File: src/rtl/if_fetch_ctrl_pkg.sv
// Shared pipeline definitions for the instruction fetch stage.
package if_fetch_ctrl_pkg;

  // Fetch controller states. At most one memory request is outstanding.
  typedef enum logic [1:0] {
    BOOT     = 2'd0,
    REQ      = 2'd1,
    WAIT_RSP = 2'd2,
    DRAIN    = 2'd3
  } fetch_state_t;

  // Size of one instruction in bytes; sequential fetch advances by this.
  localparam int INSTR_BYTES = 4;

endpackage

File: src/rtl/if_fetch_ctrl_buffer.sv
// Single-entry IF output buffer: holds one fetched instruction and its PC
// until decode takes it. A flush wins over a load and over a consume.
module if_buffer
  import if_fetch_ctrl_pkg::*;
#(
  parameter int WIDTH = 32
) (
  input  logic             clk,
  input  logic             reset_n,
  input  logic             load,
  input  logic [WIDTH-1:0] load_pc,
  input  logic [WIDTH-1:0] load_instr,
  input  logic             consume,
  input  logic             flush,
  output logic             valid,
  output logic [WIDTH-1:0] pc,
  output logic [WIDTH-1:0] instr
);

  // Buffer entry update: flush empties, load fills, consume empties.
  always_ff @(posedge clk) begin
    if (!reset_n) begin
      valid <= 1'b0;
      pc    <= '0;
      instr <= '0;
    end else if (flush) begin
      valid <= 1'b0;
    end else if (load) begin
      valid <= 1'b1;
      pc    <= load_pc;
      instr <= load_instr;
    end else if (consume) begin
      valid <= 1'b0;
    end
  end

endmodule

File: src/rtl/if_fetch_ctrl.sv
// Instruction fetch controller: issues one request at a time to the
// instruction memory, buffers the returned instruction for decode and
// handles branch/trap redirects, draining any stale in-flight response.
module if_fetch_ctrl
  import if_fetch_ctrl_pkg::*;
#(
  parameter int               WIDTH    = 32,
  parameter logic [WIDTH-1:0] RESET_PC = '0
) (
  input  logic             clk,
  input  logic             reset_n,
  input  logic             stall,
  input  logic             redirect_valid,
  input  logic [WIDTH-1:0] redirect_pc,
  input  logic             trap_valid,
  input  logic [WIDTH-1:0] trap_pc,
  output logic             imem_req_valid,
  output logic [WIDTH-1:0] imem_req_addr,
  input  logic             imem_req_ready,
  input  logic             imem_rsp_valid,
  input  logic [WIDTH-1:0] imem_rsp_data,
  output logic [WIDTH-1:0] pc_out,
  output logic             if_valid,
  output logic [WIDTH-1:0] if_pc,
  output logic [WIDTH-1:0] if_instr
);

  fetch_state_t     state;
  fetch_state_t     state_next;
  logic [WIDTH-1:0] pc_next;
  logic             redirect;
  logic [WIDTH-1:0] target;
  logic [WIDTH-1:0] target_aligned;
  logic             buf_load;
  logic             buf_consume;

  // Redirect source select: a trap overrides a branch in the same cycle.
  always_comb begin
    redirect       = trap_valid | redirect_valid;
    target         = trap_valid ? trap_pc : redirect_pc;
    target_aligned = {target[WIDTH-1:2], 2'b00};
  end

  // Next-state, next-PC and request logic for the fetch FSM.
  always_comb begin
    state_next     = state;
    pc_next        = pc_out;
    imem_req_valid = 1'b0;
    buf_load       = 1'b0;
    case (state)
      BOOT: begin
        state_next = REQ;
        if (redirect) pc_next = target_aligned;
      end
      REQ: begin
        imem_req_valid = !redirect && (!if_valid || !stall);
        if (redirect) begin
          pc_next = target_aligned;
        end else if (imem_req_valid && imem_req_ready) begin
          state_next = WAIT_RSP;
        end
      end
      WAIT_RSP: begin
        if (redirect) begin
          pc_next    = target_aligned;
          state_next = imem_rsp_valid ? REQ : DRAIN;
        end else if (imem_rsp_valid) begin
          buf_load   = 1'b1;
          pc_next    = pc_out + WIDTH'(INSTR_BYTES);
          state_next = REQ;
        end
      end
      DRAIN: begin
        if (redirect) pc_next = target_aligned;
        if (imem_rsp_valid) state_next = REQ;
      end
      default: begin
        state_next = BOOT;
      end
    endcase
  end

  // State and fetch PC registers.
  always_ff @(posedge clk) begin
    if (!reset_n) begin
      state  <= BOOT;
      pc_out <= RESET_PC;
    end else begin
      state  <= state_next;
      pc_out <= pc_next;
    end
  end

  assign imem_req_addr = pc_out;
  assign buf_consume   = if_valid && !stall;

  if_buffer #(
    .WIDTH(WIDTH)
  ) u_if_buffer (
    .clk        (clk),
    .reset_n    (reset_n),
    .load       (buf_load),
    .load_pc    (pc_out),
    .load_instr (imem_rsp_data),
    .consume    (buf_consume),
    .flush      (redirect),
    .valid      (if_valid),
    .pc         (if_pc),
    .instr      (if_instr)
  );

endmodule

File: config.mk
export PLATFORM = ihp-sg13g2
export DESIGN_NAME = if_fetch_ctrl
export DESIGN_NICKNAME = d
export VERILOG_FILES = /design/src/rtl/if_fetch_ctrl_pkg.sv /design/src/rtl/if_fetch_ctrl_buffer.sv /design/src/rtl/if_fetch_ctrl.sv
export SDC_FILE = /design/constraint.sdc
export NUM_CORES = 1
export LEC_CHECK = 0
export ABC_CLOCK_PERIOD_IN_PS = 1900
export BUFFER_PORTS_ARGS = -buffer_cell sg13g2_buf_4
export CAP_MARGIN = 20
export CORE_MARGIN = 22
export CORE_UTILIZATION = 40
export DETAILED_ROUTE_END_ITERATION = 16
export PLACE_DENSITY = 0.67
export SYNTH_ARGS = -nofsm -noshare
export SYNTH_HDL_FRONTEND = slang
export SYNTH_SLANG_ARGS = --single-unit
export TNS_END_PERCENT = 100
File: constraint.sdc
create_clock -name clk -period 1.9 [get_ports clk]
set_input_delay 0.095 -clock clk [delete_from_list [all_inputs] [get_ports clk]]
set_output_delay 0.095 -clock clk [all_outputs]
set_load 0.02 [all_outputs]
# ---- Word-level counts from Yosys, hierarchy flattened
# Index checks and enable logic that the tools add are counted.
dict set report totals {
  input_bits 103
  output_inout_bits 130
  reg_bits 99
  elab_cells 47
}
dict set report op_classes {
  n_reduce_logical 14
  mux 17
  n_bitwise 3
  addsub 1
  eq_ne 7
}
# operator n
set ops {}
lappend ops {{$mux 32} 4}
lappend ops {{$pmux 32 s2} 1}
lappend ops {{$add 32x3->32 const B} 1}
lappend ops {{$mux 2} 5}
lappend ops {{$pmux 2 s4} 1}
lappend ops {{$mux 1} 6}
lappend ops {{$reduce_and 2->1} 3}
lappend ops {{$eq 2x2->1 const B} 2}
lappend ops {{$ne 2x2->1 const B} 2}
lappend ops {{$logic_and 1x1->1} 3}
lappend ops {{$logic_not 1->1} 3}
lappend ops {{$ne 3x3->1 const B} 1}
lappend ops {{$reduce_or 3->1} 1}
lappend ops {{$eq 2x1->1 const B} 1}
lappend ops {{$logic_not 2->1} 1}
lappend ops {{$ne 2x1->1 const B} 1}
lappend ops {{$not 1->1} 2}
lappend ops {{$reduce_bool 2->1} 1}
lappend ops {{$reduce_or 2->1} 1}
lappend ops {{$logic_or 1x1->1} 1}
lappend ops {{$or 1x1->1} 1}

# ---- Depth between registers and ports, before layout
# Gate-level depths: netlist of run 1.
dict set report depth {
  ltp_word 7
  ltp_mapped 8
  depth_no_buf 5
}

# ---- Cells and area by module
# A second synthesis of run 1 with hierarchy kept.
dict set report unflattened {
  cells_unflattened 630
  hier_area_um2 10646.4
}
# module n_inst cells_per_inst seq_area_each_um2 area_per_inst_um2
set by_module_without_submodules {}
lappend by_module_without_submodules {if_buffer 1 285 3184.3 6101.8}
lappend by_module_without_submodules {if_fetch_ctrl 1 345 1567.6 4544.6}

# ---- Worst setup path before layout of run 1
# No wires, ideal clock.
dict set report synth_timing {
  path_type {reg-to-reg}
  from {reg pc_out[6], in the netlist imem_req_addr[6]}
  to {reg pc_out[18], in the netlist imem_req_addr[18]}
  n_path_buf 1
  setup_time_ns 0.139
  required_ns 1.761
  arrival_ns 1.108
  period_less_slack_ns 1.247
  stages_incl_launch_ff 7
  setup_slack_ns 0.653
  cell_sequence {dfrbpq_1 > nand4_1 > buf_2 > nor4_2 > nand4_1 > xor2_1 > a221oi_1}
}
dict set report synth_between {
  elab_chain_cells 4
}
# element line_no
set synth_lines {}
lappend synth_lines {{start, declared} if_fetch_ctrl.sv:22} ;# output logic [WIDTH-1:0] pc_out,
lappend synth_lines {{start signal, assigned} if_fetch_ctrl.sv:90} ;# pc_out <= pc_next;
lappend synth_lines {{$add 32x3->32} if_fetch_ctrl.sv:69} ;# pc_next = pc_out + WIDTH'(INSTR_BYTES);
lappend synth_lines {{$mux 32} if_fetch_ctrl.sv:67} ;# end else if (imem_rsp_valid) begin
lappend synth_lines {{$mux 32} if_fetch_ctrl.sv:64} ;# if (redirect) begin
lappend synth_lines {{$pmux 32 s2} if_fetch_ctrl.sv:50} ;# case (state)
# Every way passes these cells. The select of a mux whose other input is x is not followed.
# A chain may end at the register's enable or synchronous reset.

# ---- Worst setup path after layout of run 1
dict set report layout_timing {
  from {reg pc_out[8], in the netlist imem_req_addr[8]}
  to {reg pc_out[18], in the netlist imem_req_addr[18]}
}
# The elaborated chain is that of the path after synthesis.

==> results of run 1 <==
[area by class of cell]
cell class	instances	share of cell area, %
Clock buffer	17	5.09
Clock inverter	1	0.0370
Timing Repair Buffer	334	29.9
Multi-Input combinational cell	438	27.9
Tie cell	101	4.98
Sequential cell	95	31.6
Inverter	10	0.370
[cell families after synthesis]
group                     Yosys count  share of synthesized area, %
AOI/OAI and AO/OA                 211                          20.8
xor gates and xnor gates            7                          1.06
buffers and inverters             105                          8.23
DFF                                95                          48.6
muxes                              13                          2.47
other                               2                         0.152
and+or+nand+nor                   207                          18.6
[routing by layer]
layer | share of wire [%] | track usage [%] | wire length, um
Metal3 | 47 | 15.9 | 13300
Metal2 | 51 | 23.8 | 14600
Metal4 | 2.3 | 0 | 657
Metal5 | 0.098 | 0 | 28
[power groups by stage]
stage          Combinational, W  Clock (W)  Sequential, W
2_1_floorplan          0.000212          0        0.00284
3_5_place_dp           0.000490          0        0.00284
5_1_grt                0.000588    0.00197        0.00282
4_1_cts                0.000543    0.00190        0.00282
6_report               0.000545    0.00187        0.00282
3_3_place_gp           0.000486          0        0.00284
[registers in the layout, summed over array words and instances (netlist names)]
name               cells
imem_req_addr         30
u_if_buffer.instr     32
u_if_buffer.valid      1
state                  2
u_if_buffer.pc        30
[placed cells by master, fill, tap and decap left out, drive strengths merged, types with 10 or more instances in the layout]
| cell | synthesis | final |
|---|---|---|
| nand4 | 11 | 11 |
| buf | 95 | 313 |
| tiehi | 1 | 95 |
| dfrbpq | 95 | 95 |
| nand2b | 10 | 10 |
| mux2 | 13 | 13 |
| dlygate4sd3 | 0 | 38 |
| nand2 | 81 | 81 |
| nor2b | 12 | 12 |
| and2 | 11 | 11 |
| nand3 | 17 | 17 |
| nor2 | 28 | 28 |
| inv | 10 | 11 |
| nor3 | 14 | 14 |
| o21ai | 97 | 97 |
| a21oi | 89 | 89 |
| a22oi | 15 | 15 |
[per-stage QoR]
step           instances  hold slack (ns)
6_report             996           0.0195
5_1_grt              996           0.0146
4_1_cts              996          0.00218
3_5_place_dp         940            0.269
3_3_place_gp         940            0.265
2_1_floorplan        739            0.181
[worst max path at each step]
| stage | endpoint | slack (ns) | cells past startpoint |
|---|---|---|---|
| final | imem_req_addr[18]$_SDFFE_PN0P_ | 0.33 | 5 |
| after global routing | imem_req_addr[26]$_SDFFE_PN0P_ | 0.18 | 5 |
| after CTS | imem_req_addr[18]$_SDFFE_PN0P_ | 0.34 | 5 |
| after detailed placement | imem_req_addr[18]$_SDFFE_PN0P_ | 0.35 | 5 |
| after global placement | imem_req_addr[18]$_SDFFE_PN0P_ | 0.43 | 5 |
| after floorplan | imem_req_addr[18]$_SDFFE_PN0P_ | 0.65 | 6 |
[worst reg2reg max path, stage delays in order (launching register included)]
cell and delay, ns:
sg13g2_dfrbpq_1 0.27, sg13g2_nand4_1 0.36, sg13g2_nor4_2 0.32, sg13g2_nand4_1 0.21
sg13g2_xor2_1 0.14, sg13g2_a221oi_1 0.12
==> results.yml, run 1 <==
critical_path:
  critical-path-top-delay-family: "simple AND/OR/NAND/NOR gates"
  worst_path_largest_cell_delay_ns: 0.36
  worstPathBufferInverterCount: 0
  critical_path.endpoint_type: "register"
  critPathArrivalTime_ns: 1.72
  cp_cell_sequence: "nand4_1 -> nor4_2 -> nand4_1 -> xor2_1 -> a221oi_1"
  most_common_cell_type_on_the_critical_path: "sg13g2_nand4_1"
  type_of_the_setup_path_with_the_least_slack: "register to register"
  r2r_end: "imem_req_addr[18]$_SDFFE_PN0P_"
  rrSetupSlack_ns: 0.33
  startpoint_kind_of_the_worst_setup_timing_path: "register"
  cp-startpoint: "imem_req_addr[8]$_SDFFE_PN0P_"
  critical_path_required_ns: 2.05
  r2r_startpoint: "imem_req_addr[8]$_SDFFE_PN0P_"
  ff2ff_path_depth: 5
  cp_slowest_cell: "sg13g2_nand4_1"
  cp_max_fo: 6
power_and_ir_drop:
  pwr-share-clk_pct: 35.7
  post-layout-total-power_w: 0.00523
  cellInternalPower_w: 0.00431
  highest_ir_drop_seen_on_vdd_uv: 14400
  power-per-cell-area_nw_per_um2: 355
  pwr-share-comb_pct: 10.4
  p_seq_share_pct: 53.9
  power.static_leakage_nw: 657
  netSwitchingFraction_pct: 17.5
  switching_pwr_w: 0.000916
logic_synthesis:
  post_synth_num_cell_types: 32
  synth_cell_count_leaders: "sg13g2_o21ai_1, sg13g2_dfrbpq_1, sg13g2_a21oi_1"
  synth-seq-cells: 95
  postSynthAreaPerCell_um2: 15.0
  synth.most_common_cell: "sg13g2_o21ai_1"
  synth.area.top_cells: "sg13g2_dfrbpq_1, sg13g2_o21ai_1, sg13g2_a21oi_1"
  synthFlopType: "sg13g2_dfrbpq_1"
  synthDominantAreaCellType: "sg13g2_dfrbpq_1"
  synth_cells: 640
  ys_warn_count: 1
  seq_area_frac_synth_pct: 48.6
  netlist_area_um2: 9570
  synth_top_area_share_pct: 48.6
grt:
  grt_start_max_net_pins: 17
  grt.overflow.total: 0
  grt_pass1_wl_mm: 43.1
  grt_antenna_before_repair: 0
  grt_pass1_vias: 5876
  grt_use_total_pct: 9.72
floorplanning:
  num_tap_cells: 0
  floorplan.rows: 40
  core_area_um2: 23400
  top_level_ports: 233
  initial_core_utilization_pct: 40.9
  die_x_um: 199
  fp.dieArea_um2: 39500
  vertical_die_dimension_um: 199
hold_path:
  kind_of_path_behind_the_tightest_hold_check: "input pin to register"
  worstHoldEndpoint: "imem_req_addr[13]$_SDFFE_PN0P_"
  hold_path_depth: 3
  min-delay-start: "trap_pc[13]"
timing:
  final_critical_path_setup_slack_ns: 0.328
  drv_fanout: 1
  report.final.setup_viol: 0
  fin_crit_ns: 1.57
  finalHoldViolations: 0
  period_share_pct: 82.7
  final.setup_skew_ns: 0.00991
  final_max_slew_viol_count: 0
  finalSetupTns_ns: 0
  achievable_clock_frequency_ghz: 0.636
  tightest_slew_ns: 0.373
  unrepaired_setup_endpoints_after_global_routing: "false"
  max-slew-margin-rel_pct: 85.1
clocking:
  clock-sinks: 95
  tritoncts.num_buffers: 17
  cts.htree.levels: 4
  clk_transition_reported_paths_ns: 0.03
  post-cts-setup-buffers: 0
  clock_tree_from_tritoncts: "done"
  clock_latency_late_sink_ns: 0.30
  post_cts_resize_count: 0
  clock-root-buffer: "sg13g2_buf_8"
  max-clock-path-buffers: 2
  hold_buffers: 38
place:
  placed_instance_area_um2: 13300
  gp_congestion: 0.582
  numPortBuffers: 222
  dpl.hpwl_mm: 23.1
  place_ws_ns: 0.347
final_layout:
  synthToLayoutAreaGrowth_pct: 53.8
  post_route_cells_drive_above_1_share_pct: 25.2
  num_antenna_cells: 0
  finish.net_count: 1100
  multi_input_gate_area_um2: 4110
  post-route-cell-area_um2: 14700
  regArea_um2: 4650
  nFillCells: 1222
  finalCoreUtilization_pct: 63.0
job:
  number_of_maximum_capacitance_constraint_violations: 0
drt:
  post-route-drc-count: 0
  detail_route.first_pass.iterations: 4
  vias_per_cell: 5.61
  routed_wl_mm: 28.6
  detail_route.wl_per_cell_um: 28.7
  drt-initial-drc-count: 269
  vias: 5588
  route.antenna.remaining_nets: 0
status:
  failed_checks: "fanout limit"
  run_status: "finished, violations left"
(Power assumes the default switching activity.)
==> run 2: changes to the inputs <==
--- a/config.mk
+++ b/config.mk
@@ -5,13 +5,13 @@
 export SDC_FILE = /design/constraint.sdc
 export NUM_CORES = 1
 export LEC_CHECK = 0
-export ABC_CLOCK_PERIOD_IN_PS = 1900
+export ABC_CLOCK_PERIOD_IN_PS = 1400
 export BUFFER_PORTS_ARGS = -buffer_cell sg13g2_buf_4
 export CAP_MARGIN = 20
 export CORE_MARGIN = 22
 export CORE_UTILIZATION = 40
 export DETAILED_ROUTE_END_ITERATION = 16
-export PLACE_DENSITY = 0.67
+export PLACE_DENSITY = 0.7
 export SYNTH_ARGS = -nofsm -noshare
 export SYNTH_HDL_FRONTEND = slang
 export SYNTH_SLANG_ARGS = --single-unit
==> constraint.sdc (replaced) <==
create_clock -name clk -period 1.4 [get_ports clk]
set_input_delay 0.07 -clock clk [delete_from_list [all_inputs] [get_ports clk]]
set_output_delay 0.07 -clock clk [all_outputs]
set_load 0.02 [all_outputs]
==> run 2 against run 1 <==
  * The run still ends with fanout limit unresolved
  * Via count grew 1.7%
  * Routed wire length grew 2.0%
  * Critical path depth grew 1
  * Die area is the same
  * Clock-buffer cell count is the same
  * Largest cell class is now buffers
  * Final cell count grew 3.6%
  * Sequential share of layout area shrank 0.64 points
  * Utilization grew 1.3 points
==> results.yml, run 2 (synthesis results as in run 1) <==
timing:
  finalSetupTns_ns: 0
  period_share_pct: 93.4
  report.final.setup_viol: 0
  fin_crit_ns: 1.31
  max-slew-margin-rel_pct: 83.9
  final.setup_skew_ns: 0.00550
  tightest_slew_ns: 0.403
  finalHoldViolations: 0
  final_max_slew_viol_count: 0
  final_layout_worst_hold_slack_ns: 0.0218
  achievable_clock_frequency_ghz: 0.764
  drv_fanout: 1
power_and_ir_drop:
  power.static_leakage_nw: 647
  highest_ir_drop_seen_on_vdd_uv: 31400
  pwr-share-comb_pct: 11.4
  pwr-share-clk_pct: 35.5
  netSwitchingFraction_pct: 17.5
  post-layout-total-power_w: 0.00711
  cellInternalPower_w: 0.00587
  switching_pwr_w: 0.00124
  p_seq_share_pct: 53.1
  power-per-cell-area_nw_per_um2: 474
final_layout:
  post_route_cells_drive_above_1_share_pct: 25.1
  regArea_um2: 4650
  commonest_non_fill_non_tap_cells_in_the_layout: "sg13g2_buf_4, sg13g2_o21ai_1, sg13g2_dfrbpq_1, sg13g2_tiehi, sg13g2_buf_1"
  multi_input_gate_area_um2: 4120
  final_common_cell: "sg13g2_buf_4"
  nFillCells: 1179
  post-route-cell-area_um2: 15000
  synthToLayoutAreaGrowth_pct: 57.0
  largest_register: "u_if_buffer.instr"
  num_antenna_cells: 0
  largest_reg_flops: 32
  finish.net_count: 1136
status:
  failed_checks: "fanout limit"
  run_status: "finished, violations left"
floorplanning:
  core_area_um2: 23400
  initial_core_utilization_pct: 40.9
  die_x_um: 199
  floorplan.rows: 40
  vertical_die_dimension_um: 199
  fp.dieArea_um2: 39500
  num_tap_cells: 0
  top_level_ports: 233
critical_path:
  critical-path-top-delay-family: "simple AND/OR/NAND/NOR gates"
  worst_path_largest_cell_delay_ns: 0.24
  cp_max_fo: 5
  worstPathBufferInverterCount: 1
  critical_path_required_ns: 1.57
  cp-startpoint: "imem_req_addr[12]$_SDFFE_PN0P_"
  startpoint_kind_of_the_worst_setup_timing_path: "register"
  cp_slowest_cell: "sg13g2_or3_1"
  critPathArrivalTime_ns: 1.48
  critical_path.endpoint_type: "register"
  cp_cell_sequence: "nand4_1 -> buf_1 -> or3_1 -> nor3_1 -> mux2_1 -> a21oi_1"
  r2r_startpoint: "imem_req_addr[12]$_SDFFE_PN0P_"
  type_of_the_setup_path_with_the_least_slack: "register to register"
clocking:
  clk_transition_reported_paths_ns: 0.03
  clock_latency_late_sink_ns: 0.30
  clock-sinks: 95
  clock-root-buffer: "sg13g2_buf_8"
  clock_tree_from_tritoncts: "done"
  max-clock-path-buffers: 2
  cts.htree.levels: 4
  tritoncts.num_buffers: 17
drt:
  routed_wl_mm: 29.1
  detail_route.first_pass.iterations: 4
  vias: 5684
  post-route-drc-count: 0
  detail_route.wl_per_cell_um: 28.2
  drt-initial-drc-count: 305
  route.antenna.remaining_nets: 0
  vias_per_cell: 5.51
grt:
  grt_start_max_net_pins: 17
  grt_pass1_wl_mm: 43.6
  grt_pass1_vias: 5986
  grt.overflow.total: 0
  grt_antenna_before_repair: 0
  grt_use_total_pct: 9.80
place:
  numPortBuffers: 222
  gp_congestion: 0.588
  dpl.hpwl_mm: 23.7
  placed_instance_area_um2: 13600
job:
  number_of_maximum_capacitance_constraint_violations: 0
hold_path:
  kind_of_path_behind_the_tightest_hold_check: "input pin to register"
  min-delay-start: "trap_pc[25]"
## run 2: power by group through the flow
stage | logic, W | registers, W | clock network [W]
5_1_grt | 0.000877 | 0.00378 | 0.00266
3_5_place_dp | 0.000731 | 0.00381 | 0
4_1_cts | 0.000808 | 0.00378 | 0.00256
6_report | 0.000812 | 0.00378 | 0.00252
3_3_place_gp | 0.000722 | 0.00381 | 0
2_1_floorplan | 0.000287 | 0.00386 | 0
## run 2: worst paths after layout
kind                                     endpoint  slack (ns)  cells after the start
setup / recovery   imem_req_addr[25]$_SDFFE_PN0P_        0.09                      6
hold / removal     imem_req_addr[25]$_SDFFE_PN0P_        0.02                      3
setup reg to reg   imem_req_addr[25]$_SDFFE_PN0P_        0.09                      6
hold reg to reg   u_if_buffer.pc[23]$_SDFFE_PN0P_        0.31                      2
## run 2: metrics by stage
step	util, %	setup slack, ns	cells
after global routing	64.3	-0.00345	1032
final	64.3	0.0919	1032
after floorplan	-	0.153	739
after global placement	58.0	0.110	972
after CTS	64.1	0.0442	1031
after detailed placement	58.0	0.0414	972
## run 2: final cells by class
class / count / share of cell area, %
timing repair buffer: 370 / 31.3
clock inverter: 1 / 0.0362
inverter: 10 / 0.362
sequential: 95 / 31.0
tie: 101 / 4.88
multi-input combinational: 438 / 27.4
clock buffer: 17 / 4.99
## run 2: timing repair
| action | in CTS | in global routing |
|---|---|---|
| endpoints found under the setup margin | 0 | 43 |
| hold buffers | 41 | 0 |
| hold endpoints to repair | 41 | 0 |
| setup buffers | 0 | 1 |
| gates resized for setup | 0 | 8 |
## run 2: worst register-to-register path, stage delays in order (launching register included)
cell             delay (ns)
sg13g2_dfrbpq_1        0.18
sg13g2_nand4_1         0.13
sg13g2_buf_1           0.18
sg13g2_or3_1           0.24
sg13g2_nor3_1          0.19
sg13g2_mux2_1          0.21
sg13g2_a21oi_1         0.07
## run 2: per-layer routing
layer	GRT usage [%]	share of wire, %	vias up	wire length [um]
Metal5	0	0	-	0
Metal4	0.0227	1.8	0	522
Metal3	15.8	45	92	13200
Metal2	24.4	53	2635	15400
Metal1	-	-	2957	-
